### src/rtl/frame_receiver.sv
// Ethernet header parser/filter: matches destination and EtherType, captures source/type/length, keeps statistics.
// Optional FRAME_RECEIVER_PROMISC_EN skips the destination match; results appear 1 cycle after the MAC status cycle.
module frame_receiver #(
    parameter logic [47:0] MAC_LOCAL_ADDR  = 48'h004e46324301,
    parameter logic [15:0] ETH_TYPE_FILTER = 16'h0800,
    parameter int          STATUS_TIMEOUT  = 16
) (
    input  logic        rx_clk,
    input  logic        reset,
    output logic        conf_rx_en,
    output logic        conf_rx_jumbo_en,
    output logic        conf_rx_no_chk_crc,
    input  logic [7:0]  mac_rx_data,
    input  logic        mac_rx_dvld,
    input  logic        mac_rx_good_frame,
    input  logic        mac_rx_bad_frame,
    output logic        frame_valid,
    output logic [47:0] rx_src_addr,
    output logic [15:0] rx_eth_type,
    output logic [13:0] rx_payload_len,
    output logic [15:0] good_count,
    output logic [15:0] bad_count,
    output logic [15:0] drop_count
);

    typedef enum logic [2:0] {
        IDLE,
        MAC_DST,
        MAC_SRC,
        ETH_TYPE,
        DATA,
        WAIT_STATUS
    } state_t;

`ifdef FRAME_RECEIVER_PROMISC_EN
    localparam bit DST_CHECK = 1'b0;
`else
    localparam bit DST_CHECK = 1'b1;
`endif

    localparam logic [15:0] TMO_CYCLES = 16'(STATUS_TIMEOUT);

    state_t      r_state;
    logic [15:0] r_cnt;
    logic        r_match;
    logic        r_runt;
    logic        r_dvld_q;
    logic [47:0] r_src_sh;
    logic [15:0] r_type_sh;
    logic [13:0] r_len;
    logic        r_frame_valid;
    logic [47:0] r_src_addr;
    logic [15:0] r_eth_type;
    logic [13:0] r_payload_len;
    logic [15:0] r_good_cnt;
    logic [15:0] r_bad_cnt;
    logic [15:0] r_drop_cnt;
    logic        r_conf_rx_en;
    logic        r_conf_rx_jumbo_en;
    logic        r_conf_rx_no_chk_crc;

    state_t      w_state_nxt;
    logic [15:0] w_cnt_nxt;
    logic        w_match_nxt;
    logic        w_runt_nxt;
    logic [47:0] w_src_nxt;
    logic [15:0] w_type_nxt;
    logic [13:0] w_len_nxt;
    logic        w_close_rx;
    logic        w_start;
    logic        w_res;
    logic        w_res_runt;
    logic        w_res_force_bad;
    logic [2:0]  w_dst_idx;
    logic        w_dst_mis;
    logic [7:0]  w_type_exp;
    logic        w_stat_any;
    logic        w_accept;
    logic        w_inc_good;
    logic        w_inc_bad;
    logic        w_inc_drop;

    function automatic logic [7:0] dst_byte(input logic [2:0] idx);
        logic [47:0] s;
        s = MAC_LOCAL_ADDR << (8 * idx);
        return s[47:40];
    endfunction

    // The byte that opens a frame (from IDLE or WAIT_STATUS) is always destination byte 1.
    assign w_dst_idx  = (r_state == MAC_DST) ? r_cnt[2:0] : 3'd0;
    assign w_dst_mis  = DST_CHECK && (mac_rx_data != dst_byte(w_dst_idx));
    assign w_type_exp = (r_cnt == 16'd1) ? ETH_TYPE_FILTER[15:8] : ETH_TYPE_FILTER[7:0];
    assign w_stat_any = mac_rx_good_frame | mac_rx_bad_frame;

    always_comb begin
        w_state_nxt     = r_state;
        w_cnt_nxt       = r_cnt;
        w_match_nxt     = r_match;
        w_runt_nxt      = r_runt;
        w_src_nxt       = r_src_sh;
        w_type_nxt      = r_type_sh;
        w_len_nxt       = r_len;
        w_close_rx      = 1'b0;
        w_start         = 1'b0;
        w_res           = 1'b0;
        w_res_runt      = r_runt;
        w_res_force_bad = 1'b0;

        case (r_state)
            IDLE: begin
                if (mac_rx_dvld && !r_dvld_q) begin
                    w_start = 1'b1;
                end
            end
            MAC_DST: begin
                if (mac_rx_dvld) begin
                    if (w_dst_mis) begin
                        w_match_nxt = 1'b0;
                    end
                    if (r_cnt == 16'd5) begin
                        w_state_nxt = MAC_SRC;
                        w_cnt_nxt   = 16'd1;
                    end else begin
                        w_cnt_nxt = r_cnt + 16'd1;
                    end
                end else begin
                    w_close_rx = 1'b1;
                end
            end
            MAC_SRC: begin
                if (mac_rx_dvld) begin
                    w_src_nxt = {r_src_sh[39:0], mac_rx_data};
                    if (r_cnt == 16'd6) begin
                        w_state_nxt = ETH_TYPE;
                        w_cnt_nxt   = 16'd1;
                    end else begin
                        w_cnt_nxt = r_cnt + 16'd1;
                    end
                end else begin
                    w_close_rx = 1'b1;
                end
            end
            ETH_TYPE: begin
                if (mac_rx_dvld) begin
                    w_type_nxt = {r_type_sh[7:0], mac_rx_data};
                    if (mac_rx_data != w_type_exp) begin
                        w_match_nxt = 1'b0;
                    end
                    if (r_cnt == 16'd2) begin
                        w_state_nxt = DATA;
                        w_cnt_nxt   = 16'd1;
                    end else begin
                        w_cnt_nxt = r_cnt + 16'd1;
                    end
                end else begin
                    w_close_rx = 1'b1;
                end
            end
            DATA: begin
                if (mac_rx_dvld) begin
                    if (r_len != 14'h3FFF) begin
                        w_len_nxt = r_len + 14'd1;
                    end
                end else begin
                    w_close_rx = 1'b1;
                end
            end
            WAIT_STATUS: begin
                if (w_stat_any) begin
                    w_res       = 1'b1;
                    w_state_nxt = IDLE;
                    w_start     = mac_rx_dvld;
                end else if (mac_rx_dvld) begin
                    w_res           = 1'b1;
                    w_res_force_bad = 1'b1;
                    w_start         = 1'b1;
                end else if (r_cnt >= TMO_CYCLES) begin
                    w_res           = 1'b1;
                    w_res_force_bad = 1'b1;
                    w_state_nxt     = IDLE;
                end else begin
                    w_cnt_nxt = r_cnt + 16'd1;
                end
            end
            default: begin
                w_state_nxt = IDLE;
            end
        endcase

        // dvld fell: a status pulse in this very cycle closes the frame immediately.
        if (w_close_rx) begin
            if (w_stat_any) begin
                w_res       = 1'b1;
                w_res_runt  = (r_state != DATA);
                w_state_nxt = IDLE;
            end else begin
                w_state_nxt = WAIT_STATUS;
                w_cnt_nxt   = 16'd1;
                w_runt_nxt  = (r_state != DATA);
            end
        end

        if (w_start) begin
            w_state_nxt = MAC_DST;
            w_cnt_nxt   = 16'd1;
            w_match_nxt = !w_dst_mis;
            w_runt_nxt  = 1'b0;
            w_len_nxt   = 14'd0;
        end
    end

    // A simultaneous good+bad pair, a timeout or a pre-empting new frame all count as bad.
    assign w_accept   = w_res && mac_rx_good_frame && !mac_rx_bad_frame && !w_res_force_bad
                        && r_match && !w_res_runt;
    assign w_inc_good = w_accept;
    assign w_inc_bad  = w_res && (mac_rx_bad_frame || w_res_force_bad);
    assign w_inc_drop = w_res && !w_inc_bad && !w_accept;

    always_ff @(posedge rx_clk) begin
        if (reset) begin
            r_state              <= IDLE;
            r_cnt                <= 16'd0;
            r_match              <= 1'b0;
            r_runt               <= 1'b0;
            r_dvld_q             <= mac_rx_dvld;
            r_src_sh             <= 48'd0;
            r_type_sh            <= 16'd0;
            r_len                <= 14'd0;
            r_frame_valid        <= 1'b0;
            r_src_addr           <= 48'd0;
            r_eth_type           <= 16'd0;
            r_payload_len        <= 14'd0;
            r_good_cnt           <= 16'd0;
            r_bad_cnt            <= 16'd0;
            r_drop_cnt           <= 16'd0;
            r_conf_rx_en         <= 1'b0;
            r_conf_rx_jumbo_en   <= 1'b0;
            r_conf_rx_no_chk_crc <= 1'b0;
        end else begin
            r_state              <= w_state_nxt;
            r_cnt                <= w_cnt_nxt;
            r_match              <= w_match_nxt;
            r_runt               <= w_runt_nxt;
            r_dvld_q             <= mac_rx_dvld;
            r_src_sh             <= w_src_nxt;
            r_type_sh            <= w_type_nxt;
            r_len                <= w_len_nxt;
            r_frame_valid        <= w_accept;
            r_conf_rx_en         <= 1'b1;
            r_conf_rx_jumbo_en   <= 1'b0;
            r_conf_rx_no_chk_crc <= 1'b0;
            if (w_accept) begin
                r_src_addr    <= r_src_sh;
                r_eth_type    <= r_type_sh;
                r_payload_len <= r_len;
            end
            if (w_inc_good && r_good_cnt != 16'hFFFF) begin
                r_good_cnt <= r_good_cnt + 16'd1;
            end
            if (w_inc_bad && r_bad_cnt != 16'hFFFF) begin
                r_bad_cnt <= r_bad_cnt + 16'd1;
            end
            if (w_inc_drop && r_drop_cnt != 16'hFFFF) begin
                r_drop_cnt <= r_drop_cnt + 16'd1;
            end
        end
    end

    assign conf_rx_en         = r_conf_rx_en;
    assign conf_rx_jumbo_en   = r_conf_rx_jumbo_en;
    assign conf_rx_no_chk_crc = r_conf_rx_no_chk_crc;
    assign frame_valid        = r_frame_valid;
    assign rx_src_addr        = r_src_addr;
    assign rx_eth_type        = r_eth_type;
    assign rx_payload_len     = r_payload_len;
    assign good_count         = r_good_cnt;
    assign bad_count          = r_bad_cnt;
    assign drop_count         = r_drop_cnt;

endmodule

### config.mk
export PLATFORM = ihp-sg13g2
export DESIGN_NAME = frame_receiver
export DESIGN_NICKNAME = d
export VERILOG_FILES = /design/src/rtl/frame_receiver.sv
export SDC_FILE = /design/constraint.sdc
export NUM_CORES = 1
export LEC_CHECK = 0
export BUFFER_PORTS_ARGS = -buffer_cell sg13g2_buf_2
export CORE_MARGIN = 22
export CORE_UTILIZATION = 60
export CTS_CLUSTER_SIZE = 7
export DETAILED_ROUTE_END_ITERATION = 8
export PLACE_DENSITY = 0.91
export SLEW_MARGIN = 20
export SYNTH_ARGS = -nofsm -noshare
export SYNTH_HDL_FRONTEND = slang
export SYNTH_SLANG_ARGS = --single-unit
### constraint.sdc
create_clock -name rx_clk -period 3 [get_ports rx_clk]
set_input_delay 0.15 -clock rx_clk [delete_from_list [all_inputs] [get_ports rx_clk]]
set_output_delay 0.15 -clock rx_clk [all_outputs]
set_load 0.01 [all_outputs]
# [After elaboration in Yosys (flattened, before gate mapping)]
# Index checks and enable logic that the tools add are counted.
[totals] register_bits=228 input_bits=13 out_inout_bits=130
[op_classes] n_addsub=5 n_lt_le_gt_ge=1 n_eq_ne=38 shift=1 mux=51 bitwise=2 n_reduce_logical=32
[ops] operator="2-to-1 mux 16 bit" count=11
[ops] operator="adder 16 x 1 -> 16 bit (second input constant)" count=4
[ops] operator="case mux 16 bit (4 select lines)" count=1
[ops] operator="inequality test 16 bit (second input constant)" count=3
[ops] operator="<< shifter 39 x 6 -> 48 bit (first input constant)" count=1
[ops] operator="2-to-1 mux 3 bit" count=12
[ops] operator="== test 16 x 3 -> 1 bit (second input constant)" count=2
[ops] operator="inequality test 3 bit (second input constant)" count=10
[ops] operator="inequality test 4 bit (second input constant)" count=7
[ops] operator="2-to-1 mux 1 bit" count=23
[ops] operator="AND reduction 9 bit" count=2
[ops] operator="== test 16 x 1 -> 1 bit (second input constant)" count=1
[ops] operator="== test 16 x 2 -> 1 bit (second input constant)" count=1
[ops] operator=">= comparator 16 x 5 -> 1 bit (second input constant)" count=1
[ops] operator="case mux 3 bit (5 select lines)" count=1
[ops] operator="adder 14 x 1 -> 14 bit (second input constant)" count=1
[ops] operator="inequality test 14 bit (second input constant)" count=1
[ops] operator="logical AND 1 bit" count=12
[ops] operator="inequality test 5 bit (second input constant)" count=2
[ops] operator="inequality test 8 x 4 -> 1 bit" count=1
[ops] operator="inequality test 8 bit" count=1
[ops] operator="zero test 1 bit" count=7
[ops] operator="== test 3 x 2 -> 1 bit (second input constant)" count=2
[ops] operator="== test 3 bit (second input constant)" count=2
[ops] operator="other kinds (17)" count=21

# [Depth between registers and ports, before layout]
# Gate-level depths: netlist (run 1).
[depth] ltp_word=15 mapped_depth=11 depth_no_buf=6

# [Worst setup path after synthesis (run 1)]
# OpenSTA, ideal clock, no wires.
[synth_path] path_kind="flip-flop to flip-flop" start="register r_state[2]" end="register r_drop_cnt[12], in the netlist drop_count[12]" setup_ns=0.118 arrival_ns=1.326 slack_ns=1.556 path_stages_with_launch=9 n_path_buf=2 path_cell_list="dfrbpq_1 buf_16 nand2b_1 and4_1 buf_1 nand2_2 nor4_2 nand4_1 mux2_1"
[synth_between] elab_chain_len=12 elab_cells_between_ends=28 cone_classes="eq/ne (6); mux (7); reduce/logical (15)"
[synth_lines] item="start, declared" line_no="43" text="state_t r_state;"
[synth_lines] item="start signal, assigned" line_no="240" text="r_state <= w_state_nxt;"
[synth_lines] item="== test 3 x 1 -> 1 bit (tied with other cells)" line_no="109" text="case (r_state)"
[synth_lines] item="OR reduction 4 bit (no line) / 2-to-1 mux 1 bit (equally long branches)"
[synth_lines] item="2-to-1 mux 1 bit (on tied branches)"
[synth_lines] item="2-to-1 mux 1 bit" line_no="191" text="if (w_close_rx) begin"
[synth_lines] item="logical AND 1 bit (3 in a row)" line_no="213" text="assign w_accept = w_res && mac_rx_good_frame && !mac_rx_bad_frame && !w_res_force_bad"
[synth_lines] item="logical AND 1 bit (2 in a row)" line_no="214" text="&& r_match && !w_res_runt;"
[synth_lines] item="zero test 1 bit" line_no="217" text="assign w_inc_drop = w_res && !w_inc_bad && !w_accept;"
[synth_lines] item="logical AND 1 bit *" line_no="217"
[synth_lines] item="logical AND 1 bit *" line_no="263" text="if (w_inc_drop && r_drop_cnt != 16'hFFFF) begin"
[synth_lines] item="end signal, assigned" line_no="264" text="r_drop_cnt <= r_drop_cnt + 16'd1;"
[synth_lines] item="end, declared" line_no="57" text="logic [15:0] r_drop_cnt;"
# Mark *: on every way between the ends. The rest lies on a longest branch, timed or not.
# A chain may end at the register's enable or synchronous reset.

# [Final worst setup path (run 1)]
[layout_path] start="register r_state[2]" end="register r_src_addr[15], in the netlist rx_src_addr[15]"
[layout_between] elab_chain_len=9 elab_cells_between_ends=21 cone_classes="eq/ne (6); mux (7); reduce/logical (8)"
[layout_lines] item="== test 3 x 1 -> 1 bit (tied with other cells)" line_no="109"
[layout_lines] item="OR reduction 4 bit (no line) / 2-to-1 mux 1 bit (equally long branches)"
[layout_lines] item="2-to-1 mux 1 bit (on tied branches)"
[layout_lines] item="2-to-1 mux 1 bit" line_no="191"
[layout_lines] item="logical AND 1 bit (3 in a row)" line_no="213"
[layout_lines] item="logical AND 1 bit" line_no="214"
[layout_lines] item="logical AND 1 bit *" line_no="214"
[layout_lines] item="end signal, assigned" line_no="253" text="r_src_addr <= r_src_sh;"
[layout_lines] item="end, declared" line_no="52" text="logic [47:0] r_src_addr;"
# Marked as above.

==> results of run 1 <==
==> synthesized netlist by cell type, types with 2 or more instances <==
library cell / instances
dfrbpq_1: 228
mux2_1: 15
and2_1: 11
nand4_1: 22
xnor2_1: 28
buf_16: 2
buf_8: 2
xor2_1: 18
or2_1: 5
buf_1: 82
nand3_1: 40
buf_2: 12
a22oi_1: 8
nor2_2: 2
o21ai_1: 23
and4_1: 20
nand2_2: 2
a21oi_1: 185
or3_1: 7
nor4_2: 4
inv_1: 30
nor4_1: 17
nand2b_1: 8
nand2_1: 314
nor3_1: 26
nor2b_1: 20
a21o_1: 9
nor3_2: 2
nand3b_1: 3
nor2_1: 82
and3_1: 7
==> registers in the layout, summed over array words and instances (netlist names), 14 cells and up <==
register        flops
r_type_sh          16
good_count         16
rx_eth_type        16
r_src_sh           48
drop_count         16
r_cnt              16
rx_payload_len     14
rx_src_addr        48
r_len              14
bad_count          16
==> logic make-up (layout without fill, tap and decap cells) <==
| kind of cell | count (synthesis) | in the layout | share of synthesized area |
|---|---|---|---|
| simple gates | 594 | 594 | 0.247 |
| flops | 228 | 228 | 0.552 |
| compound gates | 226 | 226 | 0.104 |
| buf+inv | 129 | 313 | 0.0504 |
| xor+xnor | 46 | 46 | 0.0330 |
| mux | 15 | 15 | 0.0134 |
| other cells | 2 | 230 | 0.000717 |
==> through the flow <==
stage | util | std cells | setup slack [ns] | total power, mW | area [um2]
floorplan | - | 1468 | 1.56 | 4.41 | 21900
global placement | 0.690 | 1600 | 1.12 | 4.44 | 23000
detailed placement | 0.690 | 1600 | 0.997 | 4.45 | 23000
CTS | 0.753 | 1651 | 0.927 | 7.59 | 25000
global route | 0.753 | 1652 | 0.671 | 7.76 | 25100
finish | 0.753 | 1652 | 0.909 | 7.59 | 25100
==> per-layer routing <==
metal / vias to the layer above / wire length (um) / global-route usage
Metal1: 4926 / - / -
Metal2: 4376 / 22800 / 0.281
Metal3: 338 / 14900 / 0.136
Metal4: 6 / 1920 / 0.00427
Metal5: - / 37 / 0
==> cell type report <==
type	instances	area share
clock buffer	50	0.0818
sequential	228	0.446
timing repair buffer	233	0.0784
multi-input combinational	881	0.321
tie	230	0.0666
inverter	30	0.00652
==> how the worst max path moves through the flow <==
stage | from | to | slack [ns] | cells past startpoint
after floorplan | r_state[2]$_SDFFE_PP0P_ | drop_count[12]$_SDFFE_PP0P_ | 1.56 | 8
after global placement | r_state[2]$_SDFFE_PP0P_ | rx_src_addr[15]$_SDFFE_PP0P_ | 1.12 | 10
after detailed placement | r_state[2]$_SDFFE_PP0P_ | rx_src_addr[13]$_SDFFE_PP0P_ | 1.0 | 10
after CTS | r_state[2]$_SDFFE_PP0P_ | rx_src_addr[15]$_SDFFE_PP0P_ | 0.93 | 10
after global routing | r_state[2]$_SDFFE_PP0P_ | rx_src_addr[15]$_SDFFE_PP0P_ | 0.67 | 10
final | r_state[2]$_SDFFE_PP0P_ | rx_src_addr[15]$_SDFFE_PP0P_ | 0.91 | 10
==> power groups by stage <==
stage	Combinational, mW	Sequential [mW]	Clock, mW
finish	0.287	4.15	3.15
global placement	0.260	4.18	0
CTS	0.273	4.15	3.17
detailed placement	0.268	4.19	0
floorplan	0.231	4.18	0
global route	0.318	4.15	3.29
==> worst max-delay path: stages, from the launching register on <==
cell      delay [ns]
dfrbpq_1        0.25
buf_1           0.19
nor2_2          0.12
o21ai_1         0.22
nand3_1         0.15
a21oi_1         0.28
buf_2           0.21
buf_1           0.15
buf_1           0.18
nand2_1         0.10
a21oi_1         0.10
==> repair_timing <==
item | in CTS | in global routing
hold buffers | 1 | 1
hold endpoints to repair | 1 | 1
setup buffers | 0 | 0
==> results.py, run 1 <==
metrics = {
    "die": {
        "die_w_um": 228,
        "initial_core_util": 0.608,
        "dieArea_mm2": 0.0518,
        "rows": 48,
        "tapCellCount": 0,
        "die_h_um": 228,
        "ioPinCount": 143,
        "core_area_mm2": 0.0333,
    },
    "synth": {
        "synthesis.instances": 1240,
        "ys.flop_type": "dfrbpq_1",
        "netlist_area_mm2": 0.0202,
        "yosys_warnings": 1,
        "ys_ff_latch": 228,
        "synth_area_leaders": "dfrbpq_1 (55%), nand2_1 (11%), a21oi_1 (8.3%)",
        "avgSynthCellArea_um2": 16.3,
        "yosysUniqueCellTypes": 37,
        "synth_area_leader_cell": "dfrbpq_1",
        "synth_top_area_share": 0.552,
        "synth-seq-area-share": 0.552,
    },
    "clock_tree": {
        "clockBufferDepth": 3,
        "cts_resized": 0,
        "tritoncts": "done",
        "cts-htree-levels": 3,
        "cts.clk_slew.worst_paths_ns": 0.03,
        "insertion_delay_ns": 0.30,
        "numCtsBuffers": 42,
        "clockRootBuffer": "buf_8",
        "clkSinkCount": 228,
    },
    "cells_and_area": {
        "area_growth_pct": 23.8,
        "multi_input_area_mm2": 0.00804,
        "final_nets": 1659,
        "antenna_cells": 0,
        "final_cell_mix": "nand2_1 (314), dfrbpq_1 (228), tiehi (228), a21oi_1 (185), buf_2 (141)",
        "final-seq-area_mm2": 0.0112,
        "layout_commonest_cell": "nand2_1",
        "fill_cells": 1387,
        "drive_gt1_frac": 0.122,
    },
    "global_routing": {
        "first_global_vias": 9608,
        "grt_usage": 0.101,
        "antenna_found_initial": 0,
        "grt_pass1_wl_um": 63100,
        "grt_max_degree": 9,
        "grt_remaining_overflow": 0,
    },
    "sta": {
        "rsz0062_at_grt": "false",
        "drv_fanout": 0,
        "fmax_mhz": 478,
        "worst_slew_pin_slew_ns": 0.386,
        "skew_ns": 0.00997,
        "fin_crit_ns": 2.09,
        "hold_viol": 0,
        "slew_violations": 0,
        "setup_viol": 0,
        "min_period_over_period": 0.697,
        "final.setup.tns_ns": 0,
        "max_slew_margin": 0.846,
        "holdWs_ns": 0.0661,
    },
    "critical_path": {
        "cp-start-kind": "flop",
        "worstPathRequired_ns": 3.16,
        "r2r_start": "r_state[2]$_SDFFE_PP0P_",
        "crit_type": "flop to flop",
        "reg2reg_depth": 10,
        "path_max_fanout": 8,
        "crit_path_end_kind": "flop",
        "crit_arrival_ns": 2.25,
        "worst_r2r_endpoint": "rx_src_addr[15]$_SDFFE_PP0P_",
        "r2r_slack_ns": 0.91,
    },
    "detailed_routing": {
        "firstDrtPassIters": 5,
        "drtAntennaViolNets": 0,
        "drc": 0,
        "avgViaCountPerCell": 5.84,
        "drt-initial-drc-count": 472,
        "vias": 9646,
        "routedWlPerCell_um": 24.0,
        "wl_um": 39700,
    },
    "placed_design": {
        "dp.final_hpwl_um": 29600,
        "gp_congestion": 0.506,
        "io_buffers": 140,
    },
    "power": {
        "p_leak_nw": 673,
        "seqPwrFrac": 0.547,
        "p_switching_mw": 1.20,
        "powerDensity_mw_per_mm2": 303,
        "clock_power_share": 0.415,
        "switching_share": 0.158,
        "pwr-share-comb": 0.038,
        "p_int_mw": 6.39,
        "ir_drop_mv": 4.55,
    },
    "worst_hold_path": {
        "hp-start": "mac_rx_data[7]",
        "min_to": "r_src_sh[7]$_SDFFE_PP0P_",
        "hold_depth": 3,
        "hold_path.class": "input port to flop",
    },
    "status": {
        "status": "finished clean",
    },
    "flow_run": {
        "cap_viol_max_count": 0,
    },
}
No activity file was read; power rests on OpenSTA's default activity.
==> inputs of run 2 (changes only) <==
--- a/config.mk
+++ b/config.mk
@@ -7,10 +7,10 @@
 export LEC_CHECK = 0
 export BUFFER_PORTS_ARGS = -buffer_cell sg13g2_buf_2
 export CORE_MARGIN = 22
-export CORE_UTILIZATION = 60
+export CORE_UTILIZATION = 52
 export CTS_CLUSTER_SIZE = 7
 export DETAILED_ROUTE_END_ITERATION = 8
-export PLACE_DENSITY = 0.91
+export PLACE_DENSITY = 0.85
 export SLEW_MARGIN = 20
 export SYNTH_ARGS = -nofsm -noshare
 export SYNTH_HDL_FRONTEND = slang
==> constraint.sdc (replaced) <==
create_clock -name rx_clk -period 1.9 [get_ports rx_clk]
set_input_delay 0.095 -clock rx_clk [delete_from_list [all_inputs] [get_ports rx_clk]]
set_output_delay 0.095 -clock rx_clk [all_outputs]
set_load 0.01 [all_outputs]
==> run 2 against run 1 <==
Against the previous run: routed wire length shrank 1.5%; first-iteration DRC count is 20% higher; register-to-register slack got worse by 0.69 ns; sequential share of layout area down 0.35 points; largest power group unchanged; core utilization down 10 points; clock power increased by 57%; sequential cell count is the same.
==> results.py, run 2 (synthesis gave the netlist of run 1 again) <==
metrics = {
    "power": {
        "ir_drop_mv": 10.6,
        "powerDensity_mw_per_mm2": 475,
        "p_leak_nw": 981,
    },
    "detailed_routing": {
        "wl_metal4_um": 1710,
        "wl_um": 39100,
        "dr_wl_metal3_um": 14900,
        "firstDrtPassIters": 5,
        "avgViaCountPerCell": 5.64,
        "routed.top_layer": "Metal4",
        "vias": 9442,
        "drt-initial-drc-count": 567,
        "drtAntennaViolNets": 0,
        "routedWlPerCell_um": 23.4,
        "drc": 0,
        "drt-metal2-wl_um": 22500,
    },
    "critical_path": {
        "crit_type": "input port to flop",
        "worst_r2r_endpoint": "rx_src_addr[1]$_SDFFE_PP0P_",
        "r2r_start": "r_state[2]$_SDFFE_PP0P_",
        "r2r_slack_ns": 0.22,
        "worstPathRequired_ns": 2.07,
        "reg2reg_depth": 9,
        "path_max_fanout": 8,
        "cp-start-kind": "input port",
        "crit_arrival_ns": 1.85,
        "crit_path_end_kind": "flop",
    },
    "cells_and_area": {
        "antenna_cells": 0,
        "drive_gt1_frac": 0.122,
        "final_cell_mix": "nand2_1 (314), dfrbpq_1 (228), tiehi (228), a21oi_1 (185), buf_2 (140)",
        "area_growth_pct": 24.8,
        "layout_commonest_cell": "nand2_1",
        "final_nets": 1680,
        "fill_cells": 1893,
    },
    "sta": {
        "hold_viol": 0,
        "drv_fanout": 0,
        "fin_crit_ns": 1.69,
        "rsz0062_at_grt": "false",
        "setup_viol": 0,
        "worst_slew_pin_slew_ns": 0.377,
        "slew_violations": 0,
        "max_slew_margin": 0.850,
        "skew_ns": 0.0106,
        "fmax_mhz": 593,
        "final.setup.tns_ns": 0,
        "min_period_over_period": 0.887,
        "holdWs_ns": 0.0215,
    },
    "placed_design": {
        "dp.final_hpwl_um": 30100,
        "io_buffers": 140,
        "gp_congestion": 0.509,
    },
    "clock_tree": {
        "cts-htree-levels": 3,
        "clkSinkCount": 228,
        "clockRootBuffer": "buf_8",
        "tritoncts": "done",
        "insertion_delay_ns": 0.31,
        "postCtsSetupBuffers": 0,
        "clockBufferDepth": 3,
        "cts_resized": 0,
        "numCtsBuffers": 42,
        "cts.clk_slew.worst_paths_ns": 0.02,
    },
    "global_routing": {
        "grt_usage": 0.0888,
        "grt_max_degree": 9,
        "first_global_vias": 9453,
        "grt_remaining_overflow": 0,
        "grt_pass1_wl_um": 62600,
        "antenna_found_initial": 0,
    },
    "worst_hold_path": {
        "hp-start": "mac_rx_data[5]",
        "hold_path.class": "input port to flop",
        "hold_depth": 3,
        "min_to": "r_type_sh[5]$_SDFFE_PP0P_",
    },
    "die": {
        "dieArea_mm2": 0.0582,
        "initial_core_util": 0.523,
        "ioPinCount": 143,
        "die_h_um": 241,
        "core_area_mm2": 0.0387,
        "tapCellCount": 0,
        "rows": 52,
        "die_w_um": 241,
    },
    "flow_run": {
        "cap_viol_max_count": 0,
    },
    "status": {
        "status": "finished clean",
    },
}
-- run 2: changes by cell type in the layout (fill, tap and decap cells not counted), sizes merged --
cell and delta:
buf +19, dlygate4sd3 +2
-- run 2: worst max-delay path by stage --
stage | startpoint | endpoint | slack [ns] | depth (start not counted)
global route | r_state[2]$_SDFFE_PP0P_ | rx_payload_len[10]$_SDFFE_PP0P_ | 0.05 | 10
CTS | r_state[0]$_SDFFE_PP0P_ | bad_count[10]$_SDFFE_PP0P_ | 0.20 | 6
global placement | r_state[0]$_SDFFE_PP0P_ | bad_count[11]$_SDFFE_PP0P_ | 0.32 | 6
detailed placement | r_state[2]$_SDFFE_PP0P_ | rx_payload_len[11]$_SDFFE_PP0P_ | 0.22 | 9
finish | mac_rx_dvld | rx_src_addr[1]$_SDFFE_PP0P_ | 0.21 | 11
floorplan | r_state[2]$_SDFFE_PP0P_ | drop_count[12]$_SDFFE_PP0P_ | 0.46 | 8
-- run 2: per-layer routing --
| metal | vias up | track usage |
|---|---|---|
| Metal5 | - | 0 |
| Metal1 | 4955 | - |
| Metal3 | 284 | 0.119 |
| Metal4 | 0 | 0.00203 |
| Metal2 | 4203 | 0.249 |
-- run 2: area by class of cell --
cell class / count / area (um2) / share of cell area
Inverter: 30 / 163 / 0.00647
Tie cell: 230 / 1670 / 0.0661
Sequential cell: 228 / 11200 / 0.442
Clock buffer: 50 / 2050 / 0.0812
Multi-Input combinational cell: 881 / 8040 / 0.318
Timing Repair Buffer: 254 / 2160 / 0.0857
-- run 2: worst max-delay path: stages --
cell and delay [ns]:
dlygate4sd3_1 0.35, buf_2 0.10, buf_1 0.13, inv_1 0.11
nand3_1 0.06, a21o_1 0.14, a21o_1 0.26, buf_1 0.22
buf_1 0.20, nand2_1 0.09, a21oi_1 0.08
-- run 2: repair_timing --
| item | 4_1_cts | 5_1_grt |
|---|---|---|
| endpoints found under the setup margin | 0 | 0 |
| hold buffers | 4 | 0 |
| hold endpoints to repair | 5 | 0 |
-- run 2: where the power goes --
group / switching [mW] / internal (mW)
Sequential: 0.0242 / 6.54
Clock: 1.54 / 3.43
Combinational: 0.324 / 0.135
-- run 2: per-stage QoR --
| step | cell area [um2] | setup WS, ns | power (mW) | std cells | utilization |
|---|---|---|---|---|---|
| after floorplan | 21900 | 0.456 | 6.96 | 1468 | - |
| after global placement | 23100 | 0.320 | 7.03 | 1619 | 0.598 |
| after detailed placement | 23100 | 0.224 | 7.05 | 1619 | 0.598 |
| after CTS | 25300 | 0.198 | 12.0 | 1673 | 0.653 |
| after global routing | 25300 | 0.0485 | 12.3 | 1673 | 0.653 |
| final | 25300 | 0.215 | 12.0 | 1673 | 0.653 |
==> inputs of run 3 (changes only) <==
--- a/config.mk
+++ b/config.mk
@@ -7,10 +7,10 @@
 export LEC_CHECK = 0
 export BUFFER_PORTS_ARGS = -buffer_cell sg13g2_buf_2
 export CORE_MARGIN = 22
-export CORE_UTILIZATION = 52
+export CORE_UTILIZATION = 60
 export CTS_CLUSTER_SIZE = 7
 export DETAILED_ROUTE_END_ITERATION = 8
-export PLACE_DENSITY = 0.85
+export PLACE_DENSITY = 0.81
 export SLEW_MARGIN = 20
 export SYNTH_ARGS = -nofsm -noshare
 export SYNTH_HDL_FRONTEND = slang
==> constraint.sdc (replaced) <==
create_clock -name rx_clk -period 2 [get_ports rx_clk]
set_input_delay 0.1 -clock rx_clk [delete_from_list [all_inputs] [get_ports rx_clk]]
set_output_delay 0.1 -clock rx_clk [all_outputs]
set_load 0.01 [all_outputs]
==> run 3 against run 2 <==
Against the previous run: power shrank 5.2%; largest cell class unchanged; core utilization is 11 points higher; largest power group unchanged; highest routed layer is now Metal5; clock power fell by 5.2%; non-clock buffer count down 5; via count fell by 0.91%; clock skew fell by 0.00071 ns; die area down 11%; count of clock-buffer cells in the layout stayed put.
==> results.py, run 3 (synthesis gave the netlist of run 1 again) <==
metrics = {
    "sta": {
        "final.setup.tns_ns": 0,
        "worst_slew_pin_slew_ns": 0.450,
        "skew_ns": 0.00988,
        "setup_viol": 0,
        "fmax_mhz": 543,
        "min_period_over_period": 0.920,
        "max_slew_margin": 0.820,
        "slew_violations": 0,
        "rsz0062_at_grt": "false",
        "fin_crit_ns": 1.84,
        "drv_fanout": 0,
        "hold_viol": 0,
    },
    "critical_path": {
        "critical-path-max-stage-delay_ns": 0.37,
        "crit_path_end_kind": "flop",
        "path_max_fanout": 8,
        "worstPathRequired_ns": 2.17,
        "worst_r2r_endpoint": "rx_eth_type[10]$_SDFFE_PP0P_",
        "crit_type": "input port to flop",
        "crit_arrival_ns": 2.01,
        "cp-start-kind": "input port",
        "r2r_slack_ns": 0.21,
        "worstPathCellList": "dlygate4sd3_1, buf_2, buf_1, o21ai_1, nand3_1, a21oi_1, buf_8, buf_1, buf_1, nand2_1, a21oi_1",
        "crit_family": "buffers and inverters",
        "slowest_stage": "dlygate4sd3_1",
        "r2r_start": "r_state[2]$_SDFFE_PP0P_",
        "reg2reg_depth": 10,
        "crit_path_frequent_cell": "buf_1",
        "critPathBufInv": 6,
    },
    "cells_and_area": {
        "layoutNonFillerInstCount": 1668,
        "area_growth_pct": 24.6,
        "final_nets": 1675,
        "antenna_cells": 0,
        "final_cell_mix": "nand2_1 (314), dfrbpq_1 (228), tiehi (228), a21oi_1 (185), buf_2 (145)",
        "layout_commonest_cell": "nand2_1",
        "final_area_mm2": 0.0252,
        "drive_gt1_frac": 0.125,
    },
    "power": {
        "ir_drop_mv": 8.53,
        "powerDensity_mw_per_mm2": 450,
        "p_leak_nw": 648,
    },
    "die": {
        "die_w_um": 228,
        "die_h_um": 228,
        "initial_core_util": 0.608,
        "rows": 48,
        "core_area_mm2": 0.0333,
        "tapCellCount": 0,
        "ioPinCount": 143,
        "dieArea_mm2": 0.0518,
    },
    "detailed_routing": {
        "drc": 0,
        "dr_wl_metal3_um": 14900,
        "firstDrtPassIters": 5,
        "drtAntennaViolNets": 0,
        "vias": 9356,
        "avgViaCountPerCell": 5.61,
        "drt-metal2-wl_um": 21900,
        "routedWlPerCell_um": 23.1,
        "wl_um": 38600,
        "wl_metal4_um": 1720,
        "drt-initial-drc-count": 518,
    },
    "clock_tree": {
        "ctsHoldBuffers": 4,
        "insertion_delay_ns": 0.30,
        "clkSinkCount": 228,
        "cts_resized": 0,
        "cts.clk_slew.worst_paths_ns": 0.02,
        "cts-htree-levels": 3,
        "tritoncts": "done",
        "clockRootBuffer": "buf_8",
        "postCtsSetupBuffers": 0,
        "numCtsBuffers": 42,
        "clockBufferDepth": 3,
    },
    "placed_design": {
        "dp.cells": 1614,
        "dp.final_hpwl_um": 29500,
        "placed_area_mm2": 0.0231,
        "io_buffers": 140,
        "gp_congestion": 0.502,
    },
    "global_routing": {
        "first_global_vias": 9431,
        "grt_max_degree": 9,
        "antenna_found_initial": 0,
        "grt_pass1_wl_um": 61100,
        "grt_usage": 0.0984,
        "grt_remaining_overflow": 0,
    },
    "worst_hold_path": {
        "min_to": "r_type_sh[1]$_SDFFE_PP0P_",
        "hp-start": "mac_rx_data[1]",
        "hold_depth": 3,
        "hold_path.class": "input port to flop",
    },
    "status": {
        "status": "finished clean",
    },
    "flow_run": {
        "cap_viol_max_count": 0,
    },
}
## run 3: changes by cell type in the layout (fill, tap and decap cells not counted), sizes merged
cell  previous run  this run
buf            300       295
## run 3: layer usage
layer / track usage / share of wire
Metal5: 0.000202 / 0.0016
Metal4: 0.00512 / 0.045
Metal3: 0.137 / 0.39
Metal2: 0.267 / 0.57
## run 3: power by group
group / total, mW / switching (mW) / internal [mW]
sequential: 6.24 / 0.0236 / 6.21
clock: 4.70 / 1.44 / 3.26
combinational: 0.427 / 0.300 / 0.126
total: 11.4 / 1.77 / 9.59
## run 3: through the flow
step,total power [mW],hold slack (ns),setup WS [ns],util
after floorplan,6.62,0.132,0.556,-
after global placement,6.68,0.238,0.371,0.695
after detailed placement,6.69,0.240,0.257,0.695
after CTS,11.4,0.0118,0.204,0.758
after global routing,11.6,0.0112,0.0645,0.758
final,11.4,0.0349,0.160,0.758
## run 3: layout make-up
type	instances	area (um2)
Fill cell	1446	8040
Sequential cell	228	11200
Tie cell	230	1670
Clock buffer	50	2050
Inverter	30	163
Multi-Input combinational cell	881	8040
Timing Repair Buffer	249	2140
## run 3: how the worst max path moves through the flow
| stage | cells past startpoint | startpoint | endpoint | slack [ns] |
|---|---|---|---|---|
| 6_report | 11 | mac_rx_dvld | rx_eth_type[10]$_SDFFE_PP0P_ | 0.16 |
| 5_1_grt | 11 | mac_rx_dvld | rx_eth_type[10]$_SDFFE_PP0P_ | 0.06 |
| 4_1_cts | 11 | mac_rx_dvld | rx_eth_type[10]$_SDFFE_PP0P_ | 0.20 |
| 3_5_place_dp | 10 | r_state[2]$_SDFFE_PP0P_ | rx_eth_type[10]$_SDFFE_PP0P_ | 0.26 |
| 3_3_place_gp | 7 | r_state[1]$_SDFFE_PP0P_ | r_src_sh[32]$_SDFFE_PP0P_ | 0.37 |
| 2_1_floorplan | 8 | r_state[2]$_SDFFE_PP0P_ | drop_count[12]$_SDFFE_PP0P_ | 0.56 |
## run 3: tightest hold or removal path: stages
cell and delay [ns]:
buf_2 0.09, nand2_1 0.05, a21oi_1 0.06
